[src/rtl/button_event_pkg.sv]
`default_nettype none
// ============================================================================
// Package : button_event_pkg
// Purpose : Types shared by the button gesture decoder and its output stage.
//           Holds the event codes presented on event_code and the gesture
//           FSM state encoding.
// Revision: 1.0 - initial release
// ============================================================================
package button_event_pkg;

  // Classified gesture events. The encoding is visible on event_code.
  typedef enum logic [1:0] {
    EV_SINGLE     = 2'd0,
    EV_DOUBLE     = 2'd1,
    EV_HOLD_START = 2'd2,
    EV_HOLD_END   = 2'd3
  } event_code_e;

  // Gesture classifier states.
  typedef enum logic [1:0] {
    ST_IDLE  = 2'd0,
    ST_FIRST = 2'd1,
    ST_HOLD  = 2'd2
  } gesture_state_e;

endpackage : button_event_pkg
`default_nettype wire

[src/rtl/event_holding_reg.sv]
`default_nettype none
// ============================================================================
// Module  : event_holding_reg
// Purpose : One-entry output register for classified events with a
//           valid/ready handshake and a sticky overflow flag.
//           A new event is loaded when the register is empty or is being
//           consumed in the same cycle (no bubble); otherwise it is dropped
//           and overflow is set. Everything is frozen while clk_en_i is low.
// Ports   : clk, async_rst_n     - clock, asynchronous active-low reset
//           clk_en_i             - update qualifier
//           emit_i, emit_code_i  - event decided in this cycle
//           event_ready_i        - consumer accepts the held event
//           event_valid_o        - held event present
//           event_code_o         - held event code
//           overflow_o           - sticky: an event was dropped
//           overflow_clr_i       - clears overflow (a same-cycle drop wins)
// Revision: 1.0 - initial release
// ============================================================================
module event_holding_reg
  import button_event_pkg::*;
(
  input  logic        clk,
  input  logic        async_rst_n,
  input  logic        clk_en_i,
  input  logic        emit_i,
  input  event_code_e emit_code_i,
  input  logic        event_ready_i,
  output logic        event_valid_o,
  output logic [1:0]  event_code_o,
  output logic        overflow_o,
  input  logic        overflow_clr_i
);

  logic        valid_q, valid_d;
  event_code_e code_q, code_d;
  logic        ovf_q, ovf_d;
  logic        w_drop;

  always_comb begin
    valid_d = valid_q;
    code_d  = code_q;
    ovf_d   = ovf_q;
    w_drop  = 1'b0;

    if (emit_i) begin
      // Slot is free, or its occupant leaves this cycle: take the new event.
      if (!valid_q || event_ready_i) begin
        valid_d = 1'b1;
        code_d  = emit_code_i;
      end else begin
        w_drop = 1'b1;
      end
    end else if (valid_q && event_ready_i) begin
      valid_d = 1'b0;
    end

    // Set has priority over clear so a drop is never lost.
    if (overflow_clr_i) ovf_d = 1'b0;
    if (w_drop)         ovf_d = 1'b1;
  end

  always_ff @(posedge clk or negedge async_rst_n) begin
    if (!async_rst_n) begin
      valid_q <= 1'b0;
      code_q  <= EV_SINGLE;
      ovf_q   <= 1'b0;
    end else if (clk_en_i) begin
      valid_q <= valid_d;
      code_q  <= code_d;
      ovf_q   <= ovf_d;
    end
  end

  assign event_valid_o = valid_q;
  assign event_code_o  = code_q;
  assign overflow_o    = ovf_q;

endmodule : event_holding_reg
`default_nettype wire

[src/rtl/button_gesture_decoder.sv]
`default_nettype none
// ============================================================================
// Module  : button_gesture_decoder
// Purpose : Classifies a stream of debounced press pulses into SINGLE,
//           DOUBLE, HOLD_START and HOLD_END events using the gap between
//           consecutive pulses. Auto-repeat pulses from a held button arrive
//           with short gaps (<= Repeat_Max_Gap_Cycles); a second press within
//           Double_Window_Cycles is a double press. Double_Window_Cycles must
//           exceed Repeat_Max_Gap_Cycles.
// Ports   : clk, async_rst_n  - clock, asynchronous active-low reset
//           clk_en            - qualifies every state/counter/handshake update
//           pulse_in          - one-cycle press pulses (repeats included)
//           event_valid       - classified event available
//           event_code        - 0 SINGLE, 1 DOUBLE, 2 HOLD_START, 3 HOLD_END
//           event_ready       - consumer accepts the event
//           overflow          - sticky: an event was dropped
//           overflow_clr      - clears overflow
// Revision: 1.0 - initial release
// ============================================================================
module button_gesture_decoder
  import button_event_pkg::*;
#(
  parameter int unsigned Repeat_Max_Gap_Cycles = 16,
  parameter int unsigned Double_Window_Cycles  = 40
) (
  input  logic       clk,
  input  logic       async_rst_n,
  input  logic       clk_en,
  input  logic       pulse_in,
  output logic       event_valid,
  output logic [1:0] event_code,
  input  logic       event_ready,
  output logic       overflow,
  input  logic       overflow_clr
);

  localparam int unsigned       c_cnt_w   = $clog2(Double_Window_Cycles + 2);
  localparam logic [c_cnt_w-1:0] c_cnt_max = '1;
  localparam logic [c_cnt_w-1:0] c_rep     = c_cnt_w'(Repeat_Max_Gap_Cycles);
  localparam logic [c_cnt_w-1:0] c_dbl     = c_cnt_w'(Double_Window_Cycles);

  gesture_state_e     state_q, state_d;
  logic [c_cnt_w-1:0] cnt_q, cnt_d;
  logic               w_emit;
  event_code_e        w_emit_code;

  // The gap to a pulse seen now is cnt_q + 1, so "gap <= N" is "cnt_q < N".
  always_comb begin
    state_d     = state_q;
    cnt_d       = (cnt_q == c_cnt_max) ? cnt_q : cnt_q + 1'b1;
    w_emit      = 1'b0;
    w_emit_code = EV_SINGLE;

    if (pulse_in) cnt_d = '0;

    case (state_q)
      ST_IDLE: begin
        if (pulse_in) state_d = ST_FIRST;
      end

      ST_FIRST: begin
        if (pulse_in) begin
          if (cnt_q < c_rep) begin
            state_d     = ST_HOLD;
            w_emit      = 1'b1;
            w_emit_code = EV_HOLD_START;
          end else if (cnt_q < c_dbl) begin
            state_d     = ST_IDLE;
            w_emit      = 1'b1;
            w_emit_code = EV_DOUBLE;
          end else begin
            // Window expired on this very cycle: close the first gesture as
            // SINGLE and let this pulse open a new one.
            w_emit      = 1'b1;
            w_emit_code = EV_SINGLE;
          end
        end else if (cnt_q >= c_dbl) begin
          state_d     = ST_IDLE;
          w_emit      = 1'b1;
          w_emit_code = EV_SINGLE;
        end
      end

      ST_HOLD: begin
        if (pulse_in) begin
          if (cnt_q >= c_rep) begin
            // Repeat stream ended; this pulse is a fresh press.
            state_d     = ST_FIRST;
            w_emit      = 1'b1;
            w_emit_code = EV_HOLD_END;
          end
        end else if (cnt_q >= c_rep) begin
          state_d     = ST_IDLE;
          w_emit      = 1'b1;
          w_emit_code = EV_HOLD_END;
        end
      end

      default: state_d = ST_IDLE;
    endcase
  end

  always_ff @(posedge clk or negedge async_rst_n) begin
    if (!async_rst_n) begin
      state_q <= ST_IDLE;
      cnt_q   <= '0;
    end else if (clk_en) begin
      state_q <= state_d;
      cnt_q   <= cnt_d;
    end
  end

  event_holding_reg u_event_holding_reg (
    .clk            (clk),
    .async_rst_n    (async_rst_n),
    .clk_en_i       (clk_en),
    .emit_i         (w_emit),
    .emit_code_i    (w_emit_code),
    .event_ready_i  (event_ready),
    .event_valid_o  (event_valid),
    .event_code_o   (event_code),
    .overflow_o     (overflow),
    .overflow_clr_i (overflow_clr)
  );

endmodule : button_gesture_decoder
`default_nettype wire

[config.mk]
export PLATFORM = ihp-sg13g2
export DESIGN_NAME = button_gesture_decoder
export DESIGN_NICKNAME = d
export VERILOG_FILES = /design/src/rtl/button_event_pkg.sv /design/src/rtl/event_holding_reg.sv /design/src/rtl/button_gesture_decoder.sv
export SDC_FILE = /design/constraint.sdc
export NUM_CORES = 1
export LEC_CHECK = 0
export BUFFER_PORTS_ARGS = -buffer_cell sg13g2_buf_2
export CAP_MARGIN = 20
export CORE_AREA = 20 20 83 86
export DETAILED_ROUTE_END_ITERATION = 10
export DIE_AREA = 0 0 103 106
export PLACE_DENSITY = 0.55
export SLEW_MARGIN = 20
export SYNTH_ARGS = -nofsm -noshare
export SYNTH_HDL_FRONTEND = slang
export SYNTH_SLANG_ARGS = --single-unit
export TNS_END_PERCENT = 10
[constraint.sdc]
create_clock -name clk -period 1.15 [get_ports clk]
set_clock_uncertainty 0.05 [all_clocks]
set_input_delay 0.1725 -clock clk [delete_from_list [all_inputs] [get_ports clk]]
set_output_delay 0.1725 -clock clk [all_outputs]
set_load 0.1 [all_outputs]
==> run metrics, run 1 <==
Worst-Skew Late Latency=160 ps; htree depth=1; share of post-route cells with drive strength above 1=15.4%; post-route clock period utilization=82.9%; most used cell, CP=o21ai_1; synth top area cells=dfrbpq_1, a21oi_1, o21ai_1; CTS tree=done; synthesized cell area=1180 um2; CTS Buf Count=3; std cell rows=16; Leak Pwr=155 nW; n_taps=0; clk sink count=12; initial antenna violation count=0; min cycle time layout=953 ps; Max-cap violations=0; min-delay worst type=in2reg; Die Ht=106 um; antenna-violating nets left=0; num ports=10; Syn-to-layout area delta=10.9%; die width=103 um; Critical Path Slowest Stage Cell=dfrbpq_1; Setup WS pre-CTS=197 ps; Longest Clk Path Bufs=2; max-fanout violation count=0; post-synthesis instance total=76; Total Nets Final=99; Fmax achieved=1050 MHz; Core Footprint=3770 um2; Reg clk slew, reported paths=70 ps; R2R cell count=4; CP Data Required Time=1150 ps; Tot Pwr=0.00122 W; Worst R2R Setup Slack=200 ps; drt first pass iters=3; number of synthesized register bits=12; Port Buf Inserts=9; Worst Tran Pin Value=215 ps; first-pass GRT wire length=3260 um; register area share after synthesis=49.8%; P_sw=0.000384 W; crit end category=register; Residual DRC=0; die area=10900 um2; worst-path cell chain=o21ai_1 -> a21oi_2 -> o21ai_1 -> a22oi_1; RSZ-0062 raised after global routing=no; WL per Instance=21.6 um; worst setup path category=reg2reg; routed vias=565; vias per inst=6.21; Mapped Nets=82; switching part of the total=31.6%; Iteration-0 DRC Markers=38; top cell type's share of synthesized area=49.8%; final worst setup slack=197 ps; worst rel slew slack=91.4%; final wirelength=1960 um; Peak supply drop=2.77 mV; antenna cells=0; # hold bufs at CTS=0; endpoints failing hold=0; global placer's final weighted congestion=0.498; hold path cells=3; Slew Limit Fails=0; post-DP HPWL=1550 um; pin count of the biggest net entering global routing=9; max incr delay on CP=230 ps; crit-path max FO=6; mean area per synthesized cell=15.5 um2; Yosys cell types=20; Fin Setup TNS=0 ps; post-CTS sizing=0; critical path launch point type=register; vias in the first global route=582; YS warnings=1; sequential share of power=60.1%; clk root buf=buf_2; Power Density=930 nW/um2; Critical Path AT=960 ps; Setup Fix Bufs, Post-CTS=0; post-synth top area cell=dfrbpq_1; Logic pwr share=28.7%; cell internal pwr=0.000833 W; Clk pwr share=11.2%; total gr overflow=0; Total GRT Usage=2.72%; Setup Viol. Count Final=0; starting density of the core=31.3%; status=finished clean
[per-layer routing]
metal | part of all wire, % | track usage [%] | routed length (um) | vias to the layer above
Metal4 | 0 | 0 | 0 | 0
Metal2 | 52 | 6.62 | 1020 | 257
Metal3 | 48 | 4.54 | 940 | 0
Metal1 | - | - | - | 308
Metal5 | 0 | 0 | 0 | -
[power groups by stage]
| stage | Clock, W | Sequential [W] | Combinational (W) |
|---|---|---|---|
| 6_report | 0.000136 | 0.000733 | 0.000349 |
| 5_1_grt | 0.000158 | 0.000739 | 0.000373 |
| 4_1_cts | 0.000142 | 0.000732 | 0.000354 |
| 3_5_place_dp | 0 | 0.000743 | 0.000355 |
| 3_3_place_gp | 0 | 0.000746 | 0.000353 |
| 2_1_floorplan | 0 | 0.000894 | 0.000122 |
[worst max-delay path: cells and delay by family (launching register included)]
family	cells	cell delay (ps)
compound gates	4	560
flops	1	230
[cells in the mapped netlist]
cell / number
nand2_1: 3
a22oi_1: 2
and2_1: 2
nor2b_1: 2
and4_1: 1
nor2_1: 3
buf_2: 1
nand3_1: 2
nor3_1: 2
mux2_1: 1
a21oi_2: 1
nand4_1: 2
o21ai_1: 9
inv_1: 10
nor3_2: 1
dfrbpq_1: 12
a21oi_1: 13
a21o_1: 5
nand2b_1: 2
and3_1: 2
[registers in the layout, summed over array words and instances (netlist names)]
register,cells
state_q,2
cnt_q,6
u_event_holding_reg.event_valid_o,1
u_event_holding_reg.overflow_o,1
u_event_holding_reg.event_code_o,2
[cell type report]
cell class / instances / area [um2]
clock buffers: 3 / 27.2
flip-flops and latches: 12 / 588
fillers: 259 / 2460
repair buffers: 13 / 111
inverters: 10 / 54.4
multi-input cells: 53 / 530
[cell usage in the layout (no fill, tap or decap), types with 3 or more instances in the layout]
master    instances
dfrbpq_1         12
nand2_1           3
o21ai_1           9
nor2_1            3
buf_1             4
a21o_1            5
inv_1            10
a21oi_1          13
buf_2            12
[path summary, 6_finish.rpt]
kind | startpoint | to
setup / recovery | cnt_q[3] | u_event_holding_reg.event_code_o[0]
hold / removal | clk_en | u_event_holding_reg.overflow_o
setup reg to reg | cnt_q[3] | u_event_holding_reg.event_code_o[0]
hold reg to reg | u_event_holding_reg.overflow_o | u_event_holding_reg.overflow_o
max in group asynchronous | async_rst_n | cnt_q[1]
min in group asynchronous | async_rst_n | state_q[1]
[metrics by stage]
step,hold slack (ps),cell area (um2),cells,utilization [%]
after detailed placement,235,1280,88,34.0
after CTS,159,1310,91,34.7
after global placement,231,1280,88,34.0
final,163,1310,91,34.7
after floorplan,220,1180,76,-
after global routing,161,1310,91,34.7
[cells by family after synthesis]
family / share of synthesized area, %
AOI/OAI and AO/OA: 25.3
muxes: 1.54
and+or+nand+nor: 18.0
DFF: 49.8
buffers and inverters: 5.38
Note: power is estimated with default switching activity, not from simulation.
==> run 2, diff against run 1 <==
--- a/config.mk
+++ b/config.mk
@@ -5,12 +5,13 @@
 export SDC_FILE = /design/constraint.sdc
 export NUM_CORES = 1
 export LEC_CHECK = 0
+export ABC_AREA = 1
 export BUFFER_PORTS_ARGS = -buffer_cell sg13g2_buf_2
 export CAP_MARGIN = 20
 export CORE_AREA = 20 20 83 86
 export DETAILED_ROUTE_END_ITERATION = 10
 export DIE_AREA = 0 0 103 106
-export PLACE_DENSITY = 0.55
+export PLACE_DENSITY = 0.6
 export SLEW_MARGIN = 20
 export SYNTH_ARGS = -nofsm -noshare
 export SYNTH_HDL_FRONTEND = slang
==> constraint.sdc (replaced) <==
create_clock -name clk -period 0.8 [get_ports clk]
set_clock_uncertainty 0.05 [all_clocks]
set_input_delay 0.12 -clock clk [delete_from_list [all_inputs] [get_ports clk]]
set_output_delay 0.12 -clock clk [all_outputs]
set_load 0.1 [all_outputs]
==> run 2 against run 1 <==
  * Clock power rose by 63%
  * Critical path type unchanged
  * Setup slack got worse by 300 ps
  * Die area did not move
  * Highest routed layer is now Metal4
  * The flow now finishes with violations (negative setup slack)
  * Critical endpoint is now cnt_q[0]
  * Synthesized area rose by 10%
  * Synthesized cell count rose by 28%
  * Global-route usage rose by 0.75 points
  * Sequential share of layout area fell by 9.9 points
==> run metrics, run 2 <==
status=complete, but fails checks (was finished clean); failing checks=negative setup slack; # hold bufs at CTS=0 (unchanged); Critical Path Slowest Stage Cell=dfrbpq_2 (was dfrbpq_1); Worst R2R Setup Slack=-100 ps (was 200 ps); post-route clock period utilization=113% (was 82.9%); worst setup path category=reg2reg (unchanged); crit end category=register (unchanged); min-delay worst type=in2reg (unchanged); Longest Clk Path Bufs=2 (unchanged); Slew Limit Fails=0 (unchanged); Worst Setup SP=cnt_q[1] (was cnt_q[3]); htree depth=1 (unchanged); final worst setup slack=-104 ps (was 197 ps); share of post-route cells with drive strength above 1=30.0% (was 15.4%); mean area per synthesized cell=13.4 um2 (was 15.5 um2); commonest non-fill, non-tap cell in the layout=buf_1 (was a21oi_1); final wirelength=2440 um (was 1960 um); Iteration-0 DRC Markers=40 (was 38); Peak supply drop=7.90 mV (was 2.77 mV); Placed Area=1570 um2 (was 1280 um2); Worst Tran Pin Value=214 ps (was 215 ps); most used cell, CP=nand2_2 (was o21ai_1); CP Data Required Time=810 ps (was 1150 ps); WHS=94.9 ps (was 163 ps); post-DP HPWL=1860 um (was 1550 um); Yosys cell types=19 (was 20); antenna cells=0 (unchanged); total gr overflow=0 (unchanged); post-synthesis instance total=97 (was 76); synth top area cells=dfrbpq_1, nand2_1, nand3_1 (was dfrbpq_1, a21oi_1, o21ai_1); worst reg2reg path endpoint=cnt_q[0] (was u_event_holding_reg.event_code_o[0]); drt first pass iters=4 (was 3); number of flip-flops under the largest register name=6 (unchanged); count leader, synth=nand2_1 (was a21oi_1); YS warnings=1 (unchanged); vias in the first global route=764 (was 582); post-synth top area cell=dfrbpq_1 (unchanged); Mapped Nets=103 (was 82); Power Density=1050 nW/um2 (was 930 nW/um2); die area=10900 um2 (unchanged); max-fanout violation count=0 (unchanged); endpoints failing hold=0 (unchanged); clk root buf=buf_2 (unchanged); CTS Buf Count=3 (unchanged); register area share after synthesis=45.1% (was 49.8%); CTS tree=done (unchanged); clk sink count=12 (unchanged); pin count of the biggest net entering global routing=9 (unchanged); Setup Viol. Count Final=12 (was 0); Residual DRC=0 (unchanged); post-route design area=1700 um2 (was 1310 um2); critical path launch point type=register (unchanged); Reg clk slew, reported paths=80 ps (was 70 ps); crit-path max FO=5 (was 6); die width=103 um (unchanged); Critical Path AT=920 ps (was 960 ps); Syn-to-layout area delta=30.5% (was 10.9%); num ports=10 (unchanged); Leak Pwr=133 nW (was 155 nW); Total GRT Usage=3.47% (was 2.72%); WL per Instance=17.5 um (was 21.6 um); CP endpoint=cnt_q[0] (was u_event_holding_reg.event_code_o[0]); Most used DFF post-synth=dfrbpq_1 (unchanged); worst r2r src=cnt_q[1] (was cnt_q[3]); Worst-Skew Late Latency=170 ps (was 160 ps); initial antenna violation count=0 (unchanged); synth cell count leaders=nand2_1, dfrbpq_1, nand3_1 (was a21oi_1, dfrbpq_1, inv_1); synthesized cell area=1300 um2 (was 1180 um2); Total Nets Final=147 (was 99); R2R cell count=8 (was 4); starting density of the core=34.5% (was 31.3%); commonest cells after routing, fill and taps aside=buf_1, nand2_1, nand2_2 (was a21oi_1, buf_2, dfrbpq_1); Fmax achieved=1110 MHz (was 1050 MHz); Core Footprint=3770 um2 (unchanged); top cell type's share of synthesized area=45.1% (was 49.8%); Die Ht=106 um (unchanged); RSZ-0062 raised after global routing=yes (was no); Tot Pwr=0.00179 W (was 0.00122 W); Port Buf Inserts=9 (unchanged); routed vias=743 (was 565); first-pass GRT wire length=4190 um (was 3260 um); max incr delay on CP=210 ps (was 230 ps); antenna-violating nets left=0 (unchanged); std cell rows=16 (unchanged); n_taps=0 (unchanged); min cycle time layout=904 ps (was 953 ps); Max-cap violations=0 (unchanged); number of synthesized register bits=12 (unchanged); worst rel slew slack=91.5% (was 91.4%); worst-path cell chain=nand2_2 -> nor2b_2 -> nand2_2 -> nor2_2 -> nand2_2 -> buf_1 -> nand3_1 -> nand2_2 (was o21ai_1 -> a21oi_2 -> o21ai_1 -> a22oi_1); global placer's final weighted congestion=0.473 (was 0.498); register name with the most flops=cnt_q (unchanged); vias per inst=5.31 (was 6.21)
==> run 2: changes by cell type in the layout (fill, tap and decap cells not counted), sizes merged, moves of 2 or more <==
cell and change:
and2 -2, o21ai -6, nand3 +9, a21o -4, a21oi -8, and3 -2, nand2 +31, buf +29
nand4 -2, nor2 +5
==> run 2: timing repair <==
action,CTS,global route
resized for setup,10,6
setup endpoints to repair,12,14
setup buffers,3,4
pin swaps,5,4
==> run 2: kinds of logic (layout without fill, tap and decap cells) <==
group	count (synthesis)	count (layout)	synth area share, %
AOI/OAI and AO/OA	11	11	8.08
buffers and inverters	13	56	7.66
DFF	12	12	45.1
and+or+nand+nor	61	61	39.1
==> run 2: area by class of cell <==
class                      instances  area, um2
multi-input combinational         72        659
inverter                          11       65.3
timing repair buffer              41        347
clock buffer                       4       34.5
sequential                        12        595
fill                             261       2070
==> run 2: metrics by stage <==
step / setup TNS (ps) / utilization (%) / cells / worst slack (ps)
6_report: -721 / 45.0 / 140 / -104
5_1_grt: -1600 / 45.0 / 140 / -175
4_1_cts: -523 / 43.8 / 137 / -66.5
3_5_place_dp: -589 / 41.5 / 130 / -72.4
3_3_place_gp: -398 / 41.5 / 130 / -75.6
2_1_floorplan: -217 / - / 97 / -31.0
==> run 2: worst max-delay path: cells and delay by family, from the launching register on <==
family / cells / cell delay, ps
buffers and inverters: 1 / 80
flip-flops: 1 / 210
AND/OR/NAND/NOR: 7 / 450
==> run 2: worst min path at each step <==
stage / start / end / slack [ps] / depth (start not counted)
final: overflow_clr / u_event_holding_reg.overflow_o / 90 / 3
after global routing: overflow_clr / u_event_holding_reg.overflow_o / 90 / 3
after CTS: overflow_clr / u_event_holding_reg.overflow_o / 90 / 3
after floorplan: async_rst_n / cnt_q[2] / 170 / 0
after global placement: u_event_holding_reg.event_code_o[0] / u_event_holding_reg.event_code_o[0] / 230 / 2
after detailed placement: u_event_holding_reg.event_code_o[0] / u_event_holding_reg.event_code_o[0] / 230 / 2
==> run 2: per-layer routing <==
metal,vias to the layer above,wire length (um),track usage (%)
Metal2,321,1330,9.33
Metal4,0,96,0
Metal3,17,1020,5.17
Metal1,405,-,-
Metal5,-,0,0
==> run 2: power by group <==
group	total, W	switching [W]	internal (W)
sequential	0.00101	0.0000439	0.000963
clock	0.000222	0.000133	0.0000893
combinational	0.000559	0.000374	0.000185
total	0.00179	0.000551	0.00124
==> run 3, diff against run 2 <==
--- a/config.mk
+++ b/config.mk
@@ -8,10 +8,12 @@
 export ABC_AREA = 1
 export BUFFER_PORTS_ARGS = -buffer_cell sg13g2_buf_2
 export CAP_MARGIN = 20
-export CORE_AREA = 20 20 83 86
+export CELL_PAD_IN_SITES_DETAIL_PLACEMENT = 1
+export CELL_PAD_IN_SITES_GLOBAL_PLACEMENT = 2
+export CORE_MARGIN = 20
+export CORE_UTILIZATION = 31
 export DETAILED_ROUTE_END_ITERATION = 10
-export DIE_AREA = 0 0 103 106
-export PLACE_DENSITY = 0.6
+export PLACE_DENSITY = 0.81
 export SLEW_MARGIN = 20
 export SYNTH_ARGS = -nofsm -noshare
 export SYNTH_HDL_FRONTEND = slang
==> run 3 against run 2 <==
  * The run still ends with negative setup slack unresolved
  * Clock power is 2% lower
  * Critical path type unchanged
  * Largest power group unchanged
  * Non-clock buffer count stayed put
  * Final cell count stayed put
  * Die area is 0.64% higher
==> run metrics, run 3 (synthesized netlist as in run 2, its figures left out) <==
Total Nets Final=147 (unchanged); Total GRT Usage=3.78% (was 3.47%); htree depth=1 (unchanged); antenna-violating nets left=0 (unchanged); critical path launch point type=register (unchanged); endpoints failing hold=0 (unchanged); commonest non-fill, non-tap cell in the layout=buf_1 (unchanged); CTS tree=done (unchanged); Max-cap violations=0 (unchanged); std cell rows=16 (unchanged); Tot Pwr=0.00181 W (was 0.00179 W); Critical Path AT=910 ps (was 920 ps); Fmax achieved=1110 MHz (about the same); drt first pass iters=4 (unchanged); Reg clk slew, reported paths=80 ps (about the same); final core utilization=44.4% (was 45.0%); Iteration-0 DRC Markers=28 (was 40); initial antenna violation count=0 (unchanged); num ports=10 (unchanged); vias per inst=5.11 (was 5.31); Metal4 WL post-DR=7 um (was 96 um); sum of routed wire segments on Metal2=1570 um (was 1330 um); Leak Pwr=126 nW (was 133 nW); vias in the first global route=772 (was 764); crit end category=register (unchanged); Fin Setup TNS=-704 ps (was -721 ps); Longest Clk Path Bufs=2 (unchanged); Peak supply drop=7.61 mV (was 7.90 mV); # hold bufs at CTS=0 (unchanged); CP Data Required Time=810 ps (about the same); worst rel slew slack=91.4% (was 91.5%); Syn-to-layout area delta=32.6% (was 30.5%); Power Density=1050 nW/um2 (about the same); dpl cells=132 (was 130); register name with the most flops=cnt_q (unchanged); final wirelength=2680 um (was 2440 um); antenna cells=0 (unchanged); status=complete, but fails checks (unchanged); n_taps=0 (unchanged); min-delay worst type=in2reg (unchanged); Core Footprint=3890 um2 (was 3770 um2); final worst setup slack=-96.9 ps (was -104 ps); post-route clock period utilization=112% (was 113%); Setup Viol. Count Final=11 (was 12); die width=105 um (was 103 um); share of post-route cells with drive strength above 1=33.6% (was 30.0%); pin count of the biggest net entering global routing=8 (was 9); Die Ht=105 um (was 106 um); Worst Tran Pin Value=215 ps (was 214 ps); failing checks=negative setup slack (unchanged); routed wl Metal3=1110 um (was 1020 um); RSZ-0062 raised after global routing=yes (unchanged); crit-path max FO=5 (unchanged); die area=11000 um2 (was 10900 um2); total gr overflow=0 (unchanged); Port Buf Inserts=9 (unchanged); fin cells=140 (unchanged); routed vias=716 (was 743); Residual DRC=0 (unchanged); global placer's final weighted congestion=0.477 (was 0.473); clk root buf=buf_2 (unchanged); max-fanout violation count=0 (unchanged); clk sink count=12 (unchanged); Worst-Skew Late Latency=170 ps (about the same); commonest cells after routing, fill and taps aside=buf_1, nand2_2, nand2_1 (was buf_1, nand2_1, nand2_2); first-pass GRT wire length=4590 um (was 4190 um); number of flip-flops under the largest register name=6 (unchanged); WL per Instance=19.2 um (was 17.5 um); post-DP HPWL=2090 um (was 1860 um); Setup WS pre-CTS=-89.3 ps (was -72.4 ps); min cycle time layout=897 ps (was 904 ps); starting density of the core=33.5% (was 34.5%); Slew Limit Fails=0 (unchanged); worst setup path category=reg2reg (unchanged); CTS Buf Count=3 (unchanged)
==> run 3: report_power, final <==
part	internal, W	total [W]	switching (W)
logic	0.000187	0.000572	0.000385
clock network	0.0000892	0.000217	0.000128
registers	0.000969	0.00102	0.0000475
==> run 3: critical path, stage by stage (launching register included) <==
cell      delay [ps]
dfrbpq_2         210
nand2_2           60
nor2b_2           60
nand2_2           60
nor2_2            80
nand2_2           90
nand2_2           90
nand2_1           60
nand2_1           30
==> run 3: per-stage QoR <==
stage / instance area [um2] / hold WS [ps]
CTS: 1680 / 105
global route: 1730 / 104
finish: 1730 / 110
floorplan: 1310 / 167
detailed placement: 1590 / 233
global placement: 1590 / 227
==> run 3: worst paths after layout <==
kind | start | to | slack [ps] | cells past startpoint
setup / recovery | cnt_q[0] | cnt_q[2] | -100 | 8
hold / removal | overflow_clr | u_event_holding_reg.overflow_o | 110 | 3
setup reg to reg | cnt_q[0] | cnt_q[2] | -100 | 8
hold reg to reg | u_event_holding_reg.event_code_o[0] | u_event_holding_reg.event_code_o[0] | 250 | 2
max in group asynchronous | async_rst_n | state_q[1] | 440 | 2
min in group asynchronous | async_rst_n | cnt_q[1] | 140 | 1
==> run 3: repair_timing <==
action / CTS / global route
pin swaps: 4 / 5
endpoints found under the setup margin: 12 / 13
setup buffers: 3 / 1
gates resized for setup: 9 / 12
==> run 3: cell type report <==
| class | instances | area (um2) |
|---|---|---|
| Clock buffer | 4 | 34.5 |
| Fill cell | 303 | 2160 |
| Timing Repair Buffer | 41 | 354 |
| Inverter | 11 | 70.8 |
| Multi-Input combinational cell | 72 | 670 |
| Sequential cell | 12 | 599 |
==> run 3: layer usage <==
metal | share of wire (%) | GRT usage (%) | vias to the layer above
Metal1 | - | - | 406
Metal2 | 58 | 10.5 | 308
Metal3 | 41 | 5.34 | 2
Metal4 | 0.26 | 0 | 0
Metal5 | 0 | 0 | -
